$ cat src/rtl/mips_pkg.sv
// Shared MIPS32 core definitions: opcodes, NOP encoding and PC width.
// Included by every pipeline-stage module that decodes instructions.
package mips_pkg;

    localparam int PC_W = 10;

    localparam logic [5:0] OP_RTYPE = 6'h00;
    localparam logic [5:0] OP_J     = 6'h02;
    localparam logic [5:0] OP_BEQ   = 6'h04;
    localparam logic [5:0] OP_BNE   = 6'h05;
    localparam logic [5:0] OP_LW    = 6'h23;
    localparam logic [5:0] OP_SW    = 6'h2B;

    localparam logic [31:0] NOP_INSTR = 32'h0;

    // rt is only read as an operand by these formats; elsewhere it is a destination
    function automatic logic rt_is_source(input logic [5:0] op);
        return (op == OP_RTYPE) || (op == OP_BEQ) || (op == OP_BNE) || (op == OP_SW);
    endfunction

endpackage

$ cat src/rtl/hazard_detect.sv
// Combinational load-use and branch-operand hazard detection for the ID stage.
module hazard_detect
    import mips_pkg::*;
(
    input  logic       valid_i,
    input  logic [5:0] op_i,
    input  logic [4:0] rs_i,
    input  logic [4:0] rt_i,
    input  logic       ex_mem_read_i,
    input  logic       ex_reg_write_i,
    input  logic [4:0] ex_write_reg_i,
    input  logic       mem_mem_read_i,
    input  logic [4:0] mem_write_reg_i,
    output logic       stall_o
);

    logic isBranch;
    logic exMatchRs;
    logic exMatchRt;
    logic memMatchAny;
    logic loadUse;
    logic branchHazard;

    assign isBranch    = (op_i == OP_BEQ) || (op_i == OP_BNE);
    assign exMatchRs   = (ex_write_reg_i != 5'd0) && (ex_write_reg_i == rs_i);
    assign exMatchRt   = (ex_write_reg_i != 5'd0) && (ex_write_reg_i == rt_i);
    assign memMatchAny = (mem_write_reg_i != 5'd0) &&
                         ((mem_write_reg_i == rs_i) || (mem_write_reg_i == rt_i));

    assign loadUse = ex_mem_read_i && (exMatchRs || (rt_is_source(op_i) && exMatchRt));

    // Branches compare in ID, so any in-flight producer must finish first
    assign branchHazard = isBranch &&
                          ((ex_reg_write_i && (exMatchRs || exMatchRt)) ||
                           (mem_mem_read_i && memMatchAny));

    assign stall_o = valid_i && (loadUse || branchHazard);

endmodule

$ cat src/rtl/if_id_stage.sv
// IF/ID pipeline register with hazard stalls, early branch/jump resolution
// and saturating stall/flush performance counters.
module if_id_stage
    import mips_pkg::*;
#(
    parameter int CNT_W = 16
) (
    input  logic             clk,
    input  logic             reset,
    input  logic [PC_W-1:0]  pc_plus4_in,
    input  logic [31:0]      instr_in,
    input  logic [31:0]      rs_data,
    input  logic [31:0]      rt_data,
    input  logic             ex_mem_read,
    input  logic             ex_reg_write,
    input  logic [4:0]       ex_write_reg,
    input  logic             mem_mem_read,
    input  logic [4:0]       mem_write_reg,
    output logic             if_en,
    output logic             branch_taken,
    output logic [PC_W-1:0]  branch_address,
    output logic             jump,
    output logic [PC_W-1:0]  jump_address,
    output logic [PC_W-1:0]  id_pc_plus4,
    output logic [31:0]      id_instr,
    output logic             id_valid,
    output logic             id_bubble,
    output logic [CNT_W-1:0] stall_cnt,
    output logic [CNT_W-1:0] flush_cnt
);

    logic [31:0]      instrQ, instrD;
    logic [PC_W-1:0]  pcQ, pcD;
    logic             validQ, validD;
    logic [CNT_W-1:0] stallCntQ, stallCntD;
    logic [CNT_W-1:0] flushCntQ, flushCntD;

    logic [5:0] op;
    logic       stall;
    logic       flush;
    logic       operandsEqual;

    assign op            = instrQ[31:26];
    assign operandsEqual = (rs_data == rt_data);

    hazard_detect uHazard (
        .valid_i         (validQ),
        .op_i            (op),
        .rs_i            (instrQ[25:21]),
        .rt_i            (instrQ[20:16]),
        .ex_mem_read_i   (ex_mem_read),
        .ex_reg_write_i  (ex_reg_write),
        .ex_write_reg_i  (ex_write_reg),
        .mem_mem_read_i  (mem_mem_read),
        .mem_write_reg_i (mem_write_reg),
        .stall_o         (stall)
    );

    assign branch_taken   = validQ && !stall &&
                            (((op == OP_BEQ) && operandsEqual) ||
                             ((op == OP_BNE) && !operandsEqual));
    assign jump           = validQ && !stall && (op == OP_J);
    assign branch_address = pcQ + {instrQ[7:0], 2'b00};
    assign jump_address   = {instrQ[7:0], 2'b00};
    assign flush          = branch_taken || jump;

    assign if_en     = !stall;
    assign id_bubble = stall;

    // Stall holds, a redirect squashes the wrong-path fetch, otherwise advance
    always_comb begin
        instrD    = instr_in;
        pcD       = pc_plus4_in;
        validD    = 1'b1;
        stallCntD = stallCntQ;
        flushCntD = flushCntQ;
        if (stall) begin
            instrD = instrQ;
            pcD    = pcQ;
            validD = validQ;
        end else if (flush) begin
            instrD = NOP_INSTR;
            pcD    = '0;
            validD = 1'b0;
        end
        if (stall && (stallCntQ != {CNT_W{1'b1}}))
            stallCntD = stallCntQ + 1'b1;
        if (flush && (flushCntQ != {CNT_W{1'b1}}))
            flushCntD = flushCntQ + 1'b1;
    end

    always_ff @(posedge clk or posedge reset) begin
        if (reset) begin
            instrQ    <= NOP_INSTR;
            pcQ       <= '0;
            validQ    <= 1'b0;
            stallCntQ <= '0;
            flushCntQ <= '0;
        end else begin
            instrQ    <= instrD;
            pcQ       <= pcD;
            validQ    <= validD;
            stallCntQ <= stallCntD;
            flushCntQ <= flushCntD;
        end
    end

    assign id_instr    = instrQ;
    assign id_pc_plus4 = pcQ;
    assign id_valid    = validQ;
    assign stall_cnt   = stallCntQ;
    assign flush_cnt   = flushCntQ;

endmodule

$ cat config.mk
export PLATFORM = asap7
export DESIGN_NAME = if_id_stage
export DESIGN_NICKNAME = d
export VERILOG_FILES = /design/src/rtl/mips_pkg.sv /design/src/rtl/hazard_detect.sv /design/src/rtl/if_id_stage.sv
export SDC_FILE = /design/constraint.sdc
export NUM_CORES = 1
export LEC_CHECK = 0
export BUFFER_PORTS_ARGS = -buffer_cell BUFx2_ASAP7_75t_R
export CAP_MARGIN = 20
export CORE_MARGIN = 1.5
export CORE_UTILIZATION = 46
export CORNER = WC
export DETAILED_ROUTE_END_ITERATION = 6
export PLACE_DENSITY = 0.79
export SLEW_MARGIN = 5
export SYNTH_ARGS = -nofsm -noshare
export SYNTH_HDL_FRONTEND = slang
export SYNTH_SLANG_ARGS = --single-unit
$ cat constraint.sdc
# times in ps, capacitances in fF
create_clock -name clk -period 560 [get_ports clk]
set_input_delay 28 -clock clk [delete_from_list [all_inputs] [get_ports clk]]
set_output_delay 28 -clock clk [all_outputs]
set_load 3 [all_outputs]
; Yosys cells after proc, flatten, opt, wreduce, memory -nomap -nowiden
; Cells that the tools add are included.
[word_totals]
inputBits = 121
elab_cells = 54
output_inout_bits = 99
reg_bits = 75
[op_classes]
addsub = 3
reduce_logical = 32
eq_ne = 11
n_mux = 3
[ops]
columns = operator, count
row1 = $add A16 B1 Y16 const B, 2
row2 = $eq A32 B32 Y1, 1
row3 = $mux W32, 1
row4 = $ne A16 B16 Y1 const B, 2
row5 = $eq A5 B5 Y1, 4
row6 = $logic_and A1 B1 Y1, 16
row7 = $eq A6 B3 Y1 const B, 2
row8 = $logic_or A1 B1 Y1, 11
row9 = $add A10 B10 Y10, 1
row10 = $mux W10, 1
row11 = $reduce_bool A5 Y1, 2
row12 = $eq A6 B2 Y1 const B, 1
row13 = $eq A6 B6 Y1 const B, 1
row14 = $logic_not A6 Y1, 1
row15 = $logic_not A1 Y1, 2
row16 = $mux W1, 1

; Logic depth before layout (Yosys ltp)
; Gate-level depths: netlist of the first run.
[depth]
depth_word = 14
mapped_depth = 13
ltp_nobuf = 13

; By module
; A second synthesis of the first run with hierarchy kept.
[unflattened]
cells_unflattened = 507
area_unflattened_um2 = 71.777
[modules_own_cells]
columns = mod, cells_each, area_per_inst_um2, instances, seq_area_each_um2
row1 = if_id_stage, 466, 66.339, 1, 28.431
row2 = hazard_detect, 41, 5.438, 1, 0.000

; Worst setup path before layout of the first run
; No wires, ideal clock.
[synth_timing]
path_kind = reg-to-output
from = reg instrQ[1] (netlist: id_instr[1])
to = out branch_address[9]
required_time_ps = 532.0
slack_ps = -46.1
path_buffers = 0
stages_incl_launch_ff = 14
t_arrival_ps = 578.1
cell_sequence = DFFASRHQNx1 > INVx1 > FAx1 > INVx1 > FAx1 > INVx1 > FAx1 > INVx1 > FAx1 > INVx1 > FAx1 > FAx1 > XNOR2x2 > XNOR2x2
[synth_via]
elab_chain_len = 1
[synth_rtl]
columns = element, line
row1 = "start, declared", if_id_stage.sv:32  ; logic [31:0] instrQ, instrD;
row2 = "start signal, assigned", if_id_stage.sv:100  ; instrQ <= instrD;
row3 = $add A10 B10 Y10, if_id_stage.sv:63  ; assign branch_address = pcQ + {instrQ[7:0], 2'b00};
row4 = "end, declared", if_id_stage.sv:21  ; output logic [PC_W-1:0] branch_address,
; Every way passes these cells.

; Worst setup path after layout of the first run
[layout_timing]
from = reg pcQ[2] (netlist: id_pc_plus4[2])
to = out branch_address[9]
[layout_via]
elab_chain_len = 1
[layout_rtl]
columns = element, line
row1 = "start, declared", if_id_stage.sv:33  ; logic [PC_W-1:0] pcQ, pcD;
row2 = "start signal, assigned", if_id_stage.sv:101  ; pcQ <= pcD;
row3 = $add A10 B10 Y10, if_id_stage.sv:63
; Every way passes these cells.

==> results of run 1 <==
per-stage QoR:
stage | util, % | instances
2_1_floorplan | - | 547
3_3_place_gp | 64.0 | 875
3_5_place_dp | 64.0 | 875
4_1_cts | 71.3 | 983
5_1_grt | 73.6 | 997
6_report | 73.6 | 997
kinds of logic (layout without fill, tap and decap cells):
logic type                 after synthesis  after routing  synth area share (%)
and+or+nand+nor                        126            126                  17.2
DFF                                     75             75                  41.2
xor gates and xnor gates                77             77                  17.9
buffers and inverters                  124            486                  9.52
AOI/OAI and AO/OA                       62             62                  12.3
adders and majority gates                6              6                  1.77
other                                    2             77                 0.127
tightest hold or removal path, cell delays in order:
cell     delay, ps
BUFx2           23
BUFx2           26
BUFx2           27
NAND2x1         19
OAI22x1         14
metal layers:
metal	share of wire (%)	wire, um	global-route usage [%]	vias to the layer above
M7	0	0	0	-
M6	0	0	0	0
M5	4.7	91	3.17	0
M4	16	302	6.41	107
M3	48	927	19.7	484
M2	32	626	18.8	3247
M1	-	-	-	2292
power groups by stage:
stage / clock network [mW] / registers, mW / logic, mW
global placement: 0 / 0.148 / 0.172
global route: 0.0864 / 0.148 / 0.200
floorplan: 0 / 0.151 / 0.112
finish: 0.0811 / 0.146 / 0.191
CTS: 0.0815 / 0.146 / 0.186
detailed placement: 0 / 0.149 / 0.174
area by class of cell:
| class | instances | share of cell area [%] |
|---|---|---|
| clock buffers | 10 | 1.03 |
| clock inverters | 6 | 0.916 |
| flip-flops and latches | 75 | 26.7 |
| well taps | 88 | 2.41 |
| tie cells | 77 | 3.16 |
| inverters | 95 | 3.99 |
| multi-input cells | 271 | 32.5 |
| repair buffers | 375 | 29.3 |
layout by cell type (no fill, tap or decap), types with 15 or more instances in the layout:
master       instances
AND4x1              15
BUFx2              335
BUFx6f              15
DFFASRHQNx1         75
INVx1               92
NAND2x1             43
OAI22x1             42
TIEHIx1             75
XNOR2x2             65
sequential cells by signal, indices dropped and copies added, names as in the netlist:
name	cells
id_instr	32
flush_cnt	16
stall_cnt	16
id_pc_plus4	10
id_valid	1
path summary, 6_finish.rpt:
| kind | start | endpoint | slack, ps | depth (start not counted) |
|---|---|---|---|---|
| max in group asynchronous | reset | id_pc_plus4[6]$_DFFE_PP0N_ | 362 | 4 |
| min in group asynchronous | reset | flush_cnt[10]$_DFFE_PP0P_ | 18 | 3 |
| max reg2reg | id_instr[25]$_DFFE_PP0N_ | stall_cnt[9]$_DFFE_PP0P_ | -43 | 10 |
| min reg2reg | id_instr[13]$_DFFE_PP0N_ | id_instr[13]$_DFFE_PP0N_ | 82 | 1 |
| max | id_pc_plus4[2]$_DFFE_PP0N_ | branch_address[9] | -186 | 14 |
| min | pc_plus4_in[1] | id_pc_plus4[1]$_DFFE_PP0N_ | 12 | 5 |
what timing repair did:
item / CTS / global route
setup endpoints to repair: 22 / 78
hold buffers: 85 / 0
hold endpoints to repair: 95 / 0
pin swaps: 12 / 24
gates resized for setup: 46 / 45
cloned: 0 / 5
setup buffers: 8 / 10
==> impl_metrics.csv, run 1 <==
group,metric,value,unit
floorplan,die_y,15.3,um
critical_path,required,532,ps
synthesis,netlist_instances,472,
power,p_leak,1220,nW
critical_path,startpoint_type,"register",
cts,clkSinkCount,75,
critical_path,slowest_stage,"DFFASRHQNx1",
synthesis,syn_area_per_cell,0.146,um^2
sta,fmax,1340,MHz
floorplan,num_rows,44,
floorplan,initial_core_util,47.6,%
outcome,violations,"setup timing",
detailed_routing,routed_wl,1950,um
sta,hold_viol,0,
placed_design,gp_congestion,0.610,
detailed_routing,drtPass1Iterations,4,
cells_and_area,n_fill_cell,641,
sta,setup_viol,35,
power,ir_worst_vdd,1.66,mV
min_path,worstHoldPathType,"primary input to register",
floorplan,num_io_pins,220,
cells_and_area,antennaDiodeCount,0,
grt,grt_pass1_vias,5952,
sta,maxSlewViolCount,0,
grt,grt_overflow_total,0,
synthesis,synth_async_sr_flop_share,100,%
cts,tritoncts,"done",
cells_and_area,multi_input_area,34.7,um^2
critical_path,crit_arrival,718,ps
power,switchingPower,159,uW
critical_path,end_kind,"output port",
synthesis,yosysMostFrequentCell,"INVx1",
synthesis,synth_area_leaders,"DFFASRHQNx1 41%, XNOR2x2 15%, OAI22x1 8.9%",
cells_and_area,drive_above_1_share,54.1,%
detailed_routing,ant_nets,0,
placed_design,dp_hpwl,1450,um
synthesis,yosys_warnings,1,
synthesis,ys.flop_type,"DFFASRHQNx1",
sta,worst_slew_pin_slew,254,ps
critical_path,path_delay_family,"adder cells",
power,p_int,258,uW
cts,clk_pin_slew,43,ps
synthesis,ys_seq_area_share,41.2,%
outcome,status,"finished, violations left",
power,p_sw_share,37.9,%
cells_and_area,ff_latch_area,28.4,um^2
synthesis,yosys.area.top_type,"DFFASRHQNx1",
cts,clock_path_buffers,2,
sta,rsz0062_at_grt,"true",
detailed_routing,dr.first_iter.drc_count,141,
sta,holdWs,11.7,ps
cts,cts_buffers,9,
power,power_frac_clock,19.4,%
sta,skew,8.06,ps
sta,setup_slack,-186,ps
synthesis,synth_area,69.1,um^2
critical_path,crit_fanout,2,
sta,slew-limit-headroom,20.7,%
detailed_routing,wl_per_cell,1.95,um
critical_path,crit_chain,"NOR2x1, FAx1, INVx1, FAx1, INVx1, FAx1, INVx1, FAx1, INVx1, FAx1, FAx1, XNOR2x2, XNOR2x2, BUFx6f",
power,p_comb_share,45.7,%
placed_design,place_ws,-58.1,ps
cts,clk_latency,95,ps
power,pwr-share-seq,34.9,%
cts,htreeDepth,3,
sta,layout_min_cycle_time,746,ps
detailed_routing,via_per_inst,6.15,
detailed_routing,num_vias,6130,
detailed_routing,drc_errors,0,
cells_and_area,final_cell_area,107,um^2
synthesis,ys_seq_elements,75,
synthesis,synth_top_cell_area_share,41.2,%
critical_path,critPathMaxStageDelay,98,ps
sta,tns,-812,ps
grt,grt_start_max_net_pins,55,
grt,grt_pass1_wl,2920,um
grt,grtUsageTotal,9.81,%
cts,cts_root_buf,"BUFx4",
sta,period_share,133,%
critical_path,crit_top_cell,"FAx1",
flow_run,cap_violations,0,
floorplan,fp.dieW,15.3,um
critical_path,crit_type,"register to output port",
placed_design,port_buffers,217,
floorplan,core_area,145,um^2
floorplan,die_area,233,um^2
critical_path,cp_num_buf_inv,5,
placed_design,place_area,92.8,um^2
synthesis,netlist-cell-type-count,33,
cells_and_area,nets,1031,
synthesis,netlist_top_cells_count,"95 x INVx1, 75 x DFFASRHQNx1, 65 x XNOR2x2",
cells_and_area,area.growth.synth_to_final,54.4,%
power,pwr_density_cell,3920,mW/mm^2
power,finalPower,418,uW
No activity file was read; power rests on OpenSTA's default activity.
==> inputs of run 2 (changes only) <==
--- a/config.mk
+++ b/config.mk
@@ -8,10 +8,10 @@
 export BUFFER_PORTS_ARGS = -buffer_cell BUFx2_ASAP7_75t_R
 export CAP_MARGIN = 20
 export CORE_MARGIN = 1.5
-export CORE_UTILIZATION = 46
+export CORE_UTILIZATION = 49
 export CORNER = WC
 export DETAILED_ROUTE_END_ITERATION = 6
-export PLACE_DENSITY = 0.79
+export PLACE_DENSITY = 0.81
 export SLEW_MARGIN = 5
 export SYNTH_ARGS = -nofsm -noshare
 export SYNTH_HDL_FRONTEND = slang
==> constraint.sdc (replaced) <==
# times in ps, capacitances in fF
create_clock -name clk -period 690 [get_ports clk]
set_input_delay 34.5 -clock clk [delete_from_list [all_inputs] [get_ports clk]]
set_output_delay 34.5 -clock clk [all_outputs]
set_load 3 [all_outputs]
==> run 2 against run 1 <==
Effect of this change: the run ends with hold timing, setup timing unresolved; combinational power down 28%; register-to-register slack better by 110 ps; global-route usage down 0.27 points; highest routed layer unchanged; critical endpoint unchanged; final cell count down 7.8%; largest cell class unchanged; critical path depth unchanged; sequential share of layout area up 2.8 points; clock power down 19%; largest power group unchanged.
==> impl_metrics.csv, run 2 (synthesis gave the netlist of run 1 again) <==
group,metric,value,unit
sta,layout_min_cycle_time,745,ps
floorplan,core_area,137,um^2
power,p_sw_share,37.1,%
detailed_routing,route.m4.wl,272,um
floorplan,die_area,221,um^2
cells_and_area,nets,956,
cells_and_area,antennaDiodeCount,0,
power,power_frac_clock,20.1,%
sta,slew-limit-headroom,23.5,%
sta,setup_slack,-54.7,ps
cts,tritoncts,"done",
flow_run,cap_violations,0,
cells_and_area,fin_cells,919,
grt,grtUsageTotal,9.54,%
critical_path,end_kind,"output port",
detailed_routing,route.m3.wl,857,um
sta,rsz0062_at_grt,"true",
cells_and_area,largest_reg_flops,32,
power,switchingPower,121,uW
floorplan,num_rows,43,
sta,fmax,1340,MHz
sta,hold_viol,3,
placed_design,dp_hpwl,1420,um
cells_and_area,area.growth.synth_to_final,39.6,%
cts,clk_pin_slew,37,ps
floorplan,fp.dieW,14.9,um
detailed_routing,routed_wl,1820,um
floorplan,initial_core_util,50.3,%
cts,clk_latency,91,ps
detailed_routing,dr.first_iter.drc_count,98,
cells_and_area,final_util,70.2,%
floorplan,num_io_pins,220,
detailed_routing,drc_errors,0,
critical_path,startpoint_type,"register",
power,pwr_density_cell,3370,mW/mm^2
outcome,status,"finished, violations left",
detailed_routing,num_vias,5720,
detailed_routing,wl_per_cell,1.98,um
cts,clock_path_buffers,2,
critical_path,crit_fanout,2,
detailed_routing,via_per_inst,6.22,
detailed_routing,drtPass1Iterations,3,
cells_and_area,final_cell_mix,"294 x BUFx2, 93 x INVx1, 75 x DFFASRHQNx1, 75 x TIEHIx1, 65 x XNOR2x2",
sta,holdWs,-1.37,ps
outcome,violations,"hold timing, setup timing",
cts,cts_buffers,9,
sta,worst_slew_pin_slew,245,ps
grt,grt_pass1_wl,2780,um
critical_path,crit_type,"register to output port",
power,p_int,204,uW
placed_design,placedCellCount,832,
placed_design,gp_congestion,0.574,
min_path,worstHoldPathType,"primary input to asynchronous set/reset pin",
grt,use_m4,5.39,%
critical_path,crit_arrival,710,ps
sta,maxSlewViolCount,0,
cts,clkSinkCount,75,
cells_and_area,drive_above_1_share,49.3,%
floorplan,die_y,14.9,um
power,p_leak,953,nW
grt,grt_start_max_net_pins,56,
cells_and_area,final_common_cell,"BUFx2",
detailed_routing,drt-m2-wl,599,um
grt,grt_pass1_vias,5593,
grt,globalRoutem3Util,19.0,%
sta,period_share,108,%
power,pwr-share-seq,37.6,%
cts,cts_root_buf,"BUFx4",
sta,tns,-54.7,ps
cts,htreeDepth,3,
power,p_comb_share,42.4,%
detailed_routing,ant_nets,0,
grt,m2_usage,18.7,%
grt,grt_overflow_total,0,
critical_path,required,656,ps
placed_design,port_buffers,217,
sta,skew,6.92,ps
power,ir_worst_vdd,2.09,mV
sta,setup_viol,1,
grt,gr-max-usage-layer,"M3",
[run 2: path summary, 6_finish.rpt]
kind | from | end | slack [ps] | cells after the start
setup / recovery | id_pc_plus4[3]$_DFFE_PP0N_ | branch_address[9] | -55 | 14
max in group asynchronous | reset | id_instr[7]$_DFFE_PP0N_ | 507 | 3
hold reg to reg | id_instr[12]$_DFFE_PP0N_ | id_instr[12]$_DFFE_PP0N_ | 82 | 1
setup reg to reg | id_instr[25]$_DFFE_PP0N_ | id_instr[18]$_DFFE_PP0N_ | 71 | 9
hold / removal | reset | flush_cnt[12]$_DFFE_PP0P_ | -1 | 2
min in group clk | instr_in[29] | id_instr[29]$_DFFE_PP0N_ | 2 | 4
[run 2: power by group through the flow]
stage                     clock network (mW)  registers, mW  logic, mW
after floorplan                            0          0.122     0.0912
after global placement                     0          0.124      0.129
after detailed placement                   0          0.124      0.130
after CTS                             0.0660          0.122      0.136
after global routing                  0.0690          0.123      0.144
final                                 0.0653          0.122      0.138
[run 2: through the flow]
step	worst slack, ps	cell area [um^2]	power (mW)
after CTS	-31.9	95.4	0.324
final	-54.7	96.4	0.325
after global placement	58.7	89.4	0.253
after global routing	-90.6	96.4	0.336
after floorplan	77.4	72.3	0.213
after detailed placement	54.7	89.4	0.255
[run 2: what timing repair did]
item / CTS / global route
resized for setup: 3 / 1
hold buffers: 56 / 12
setup endpoints to repair: 1 / 2
setup buffers: 3 / 1
pin swaps: 0 / 0
hold endpoints to repair: 42 / 12
[run 2: worst max-delay path, stage by stage (launching register included)]
cell and delay [ps]:
DFFASRHQNx1 94, INVx1 33, FAx1 40, INVx1 28, FAx1 34, INVx1 27
FAx1 36, INVx1 29, FAx1 34, INVx1 28, FAx1 49, FAx1 49
XNOR2x2 54, XNOR2x2 55, BUFx6f 29
[run 2: area by class of cell]
cell class	count	area (um^2)
well taps	86	2.51
flip-flops and latches	75	28.4
clock inverters	3	0.248
tie cells	77	3.37
repair buffers	300	22.3
fillers	641	40.9
clock buffers	12	1.40
inverters	95	4.20
multi-input cells	271	34.0
[run 2: per-layer routing]
metal / share of wire, % / vias up
M6: 0 / 0
M2: 33 / 3012
M1: - / 2142
M7: 0 / -
M3: 47 / 461
M4: 15 / 105
M5: 4.8 / 0
==> inputs of run 3 (changes only) <==
--- a/config.mk
+++ b/config.mk
@@ -7,7 +7,7 @@
 export LEC_CHECK = 0
 export BUFFER_PORTS_ARGS = -buffer_cell BUFx2_ASAP7_75t_R
 export CAP_MARGIN = 20
-export CORE_MARGIN = 1.5
+export CORE_MARGIN = 0.75
 export CORE_UTILIZATION = 49
 export CORNER = WC
 export DETAILED_ROUTE_END_ITERATION = 6
==> run 3 against run 2 <==
Effect of this change: the flow finishes with violations (setup timing); total power grew 3.0%; setup slack better by 18 ps; critical path depth unchanged; final cell count increased by 1.4%; global-route usage increased by 1.6 points; combinational power is essentially flat; clock skew rose by 0.21 ps; die area shrank 19%; critical endpoint unchanged; largest power group unchanged.
==> impl_metrics.csv, run 3 (synthesis gave the netlist of run 1 again) <==
group,metric,value,unit
power,p_comb_share,41.1,%
power,p_leak,967,nW
cells_and_area,final_util,71.1,%
min_path,holdPathStages,4,
power,finalPower,335,uW
detailed_routing,drtPass1Iterations,4,
critical_path,crit_fanout,2,
critical_path,rrSetupSlack,27,ps
floorplan,die_area,179,um^2
cells_and_area,area.growth.synth_to_final,41.4,%
grt,grtUsageTotal,11.2,%
sta,hold_viol,0,
cells_and_area,drive_above_1_share,50.2,%
cells_and_area,largest_reg_flops,32,
sta,holdWs,5.86,ps
sta,rsz0062_at_grt,"true",
power,ir_worst_vdd,2.22,mV
floorplan,num_rows,43,
critical_path,crit_top_cell,"FAx1",
detailed_routing,dr.first_iter.drc_count,72,
cts,htreeDepth,3,
grt,grt_pass1_vias,5682,
outcome,violations,"setup timing",
min_path,min_to,"id_instr[11]$_DFFE_PP0N_",
sta,setup_viol,1,
floorplan,core_area,137,um^2
cts,clkSinkCount,75,
min_path,worstHoldPathType,"primary input to register",
critical_path,critPathMaxStageDelay,96,ps
sta,skew,7.13,ps
cts,cts_buffers,9,
placed_design,gp_congestion,0.563,
placed_design,dp_hpwl,1230,um
critical_path,crit_chain,"NOR2x1, FAx1, INVx1, FAx1, INVx1, FAx1, INVx1, FAx1, INVx1, FAx1, FAx1, XNOR2x2, XNOR2x2, BUFx6f",
sta,setup_slack,-36.7,ps
power,power_frac_clock,22.5,%
critical_path,r2r_end,"id_instr[6]$_DFFE_PP0N_",
grt,grt_overflow_total,0,
floorplan,initial_core_util,50.3,%
critical_path,crit_type,"register to output port",
detailed_routing,routed_wl,1610,um
min_path,min_from,"instr_in[11]",
critical_path,end_kind,"output port",
critical_path,r2r_cells,9,
cts,cts_root_buf,"BUFx4",
critical_path,crit_arrival,692,ps
floorplan,num_io_pins,220,
sta,slew-limit-headroom,36.1,%
cells_and_area,nets,968,
sta,period_share,105,%
outcome,status,"finished, violations left",
critical_path,startpoint_type,"register",
placed_design,place_ws,48.6,ps
sta,maxSlewViolCount,0,
sta,worst_slew_pin_slew,205,ps
cells_and_area,final_common_cell,"BUFx2",
placed_design,port_buffers,217,
critical_path,r2r-start,"id_instr[21]$_DFFE_PP0N_",
detailed_routing,drc_errors,0,
critical_path,slowest_stage,"DFFASRHQNx1",
power,switchingPower,122,uW
cts,tritoncts,"done",
cts,clk_latency,92,ps
cells_and_area,final_cell_mix,"305 x BUFx2, 92 x INVx1, 75 x DFFASRHQNx1, 75 x TIEHIx1, 65 x XNOR2x2",
detailed_routing,wl_per_cell,1.73,um
detailed_routing,ant_nets,0,
sta,fmax,1380,MHz
detailed_routing,num_vias,5693,
sta,layout_min_cycle_time,727,ps
cells_and_area,antennaDiodeCount,0,
detailed_routing,via_per_inst,6.11,
power,p_int,212,uW
cts,clock_path_buffers,2,
flow_run,cap_violations,0,
floorplan,die_y,13.4,um
cts,clk_pin_slew,37,ps
grt,grt_pass1_wl,2600,um
power,p_sw_share,36.3,%
critical_path,required,656,ps
sta,tns,-36.7,ps
grt,grt_start_max_net_pins,59,
power,pwr_density_cell,3430,mW/mm^2
floorplan,fp.dieW,13.4,um
power,pwr-share-seq,36.4,%
[run 3: cell count changes in the layout (fill, tap and decap cells not counted), sizes merged]
cell	previous run	this run
BUF	312	325
[run 3: worst max-delay path by stage]
| stage | slack, ps | from | end | depth (start not counted) |
|---|---|---|---|---|
| 2_1_floorplan | 77 | id_instr[1]$_DFFE_PP0N_ | branch_address[9] | 13 |
| 3_3_place_gp | 61 | id_instr[1]$_DFFE_PP0N_ | branch_address[9] | 14 |
| 3_5_place_dp | 49 | id_instr[1]$_DFFE_PP0N_ | branch_address[9] | 14 |
| 4_1_cts | -44 | id_pc_plus4[2]$_DFFE_PP0N_ | branch_address[9] | 14 |
| 5_1_grt | -68 | id_instr[0]$_DFFE_PP0N_ | branch_address[9] | 14 |
| 6_report | -37 | id_pc_plus4[2]$_DFFE_PP0N_ | branch_address[9] | 14 |
[run 3: power groups by stage]
stage	registers [mW]	logic (mW)	clock network (mW)
6_report	0.122	0.138	0.0754
3_3_place_gp	0.124	0.128	0
4_1_cts	0.122	0.136	0.0762
5_1_grt	0.123	0.144	0.0799
2_1_floorplan	0.122	0.0912	0
3_5_place_dp	0.124	0.129	0
[run 3: cell type report]
type                    instances  area [um^2]
flip-flops and latches         75         28.4
fillers                       662         39.7
tie cells                      77         3.37
multi-input cells             271         34.0
clock inverters                 3        0.306
well taps                      86         2.51
repair buffers                312         23.1
inverters                      95         4.21
clock buffers                  13         1.71
[run 3: critical path: cells and delay by family, from the launching register on]
kind,cells,cell delay (ps)
simple gates,1,31
flops,1,96
xor+xnor,2,107
fa+ha+maj,6,227
buf+inv,5,139
[run 3: per-stage QoR]
stage	std cells	cell area (um^2)
after floorplan	547	72.3
after CTS	926	97.2
after global routing	932	97.6
after detailed placement	830	89.2
after global placement	830	89.2
final	932	97.6
[run 3: metal layers]
layer  global-route usage (%)  vias up  wire (um)
M1                          -     2165          -
M2                       23.0     2985        533
M3                       23.5      453        814
M4                       4.43       90        202
M5                       3.75        0         64
M6                          0        0          0
M7                          0        -          0
[run 3: repair_timing]
item / 4_1_cts / 5_1_grt
pin swaps: 2 / 1
hold buffers: 78 / 6
hold endpoints to repair: 85 / 6
endpoints found under the setup margin: 3 / 2
setup buffers: 3 / 0
resized for setup: 6 / 1
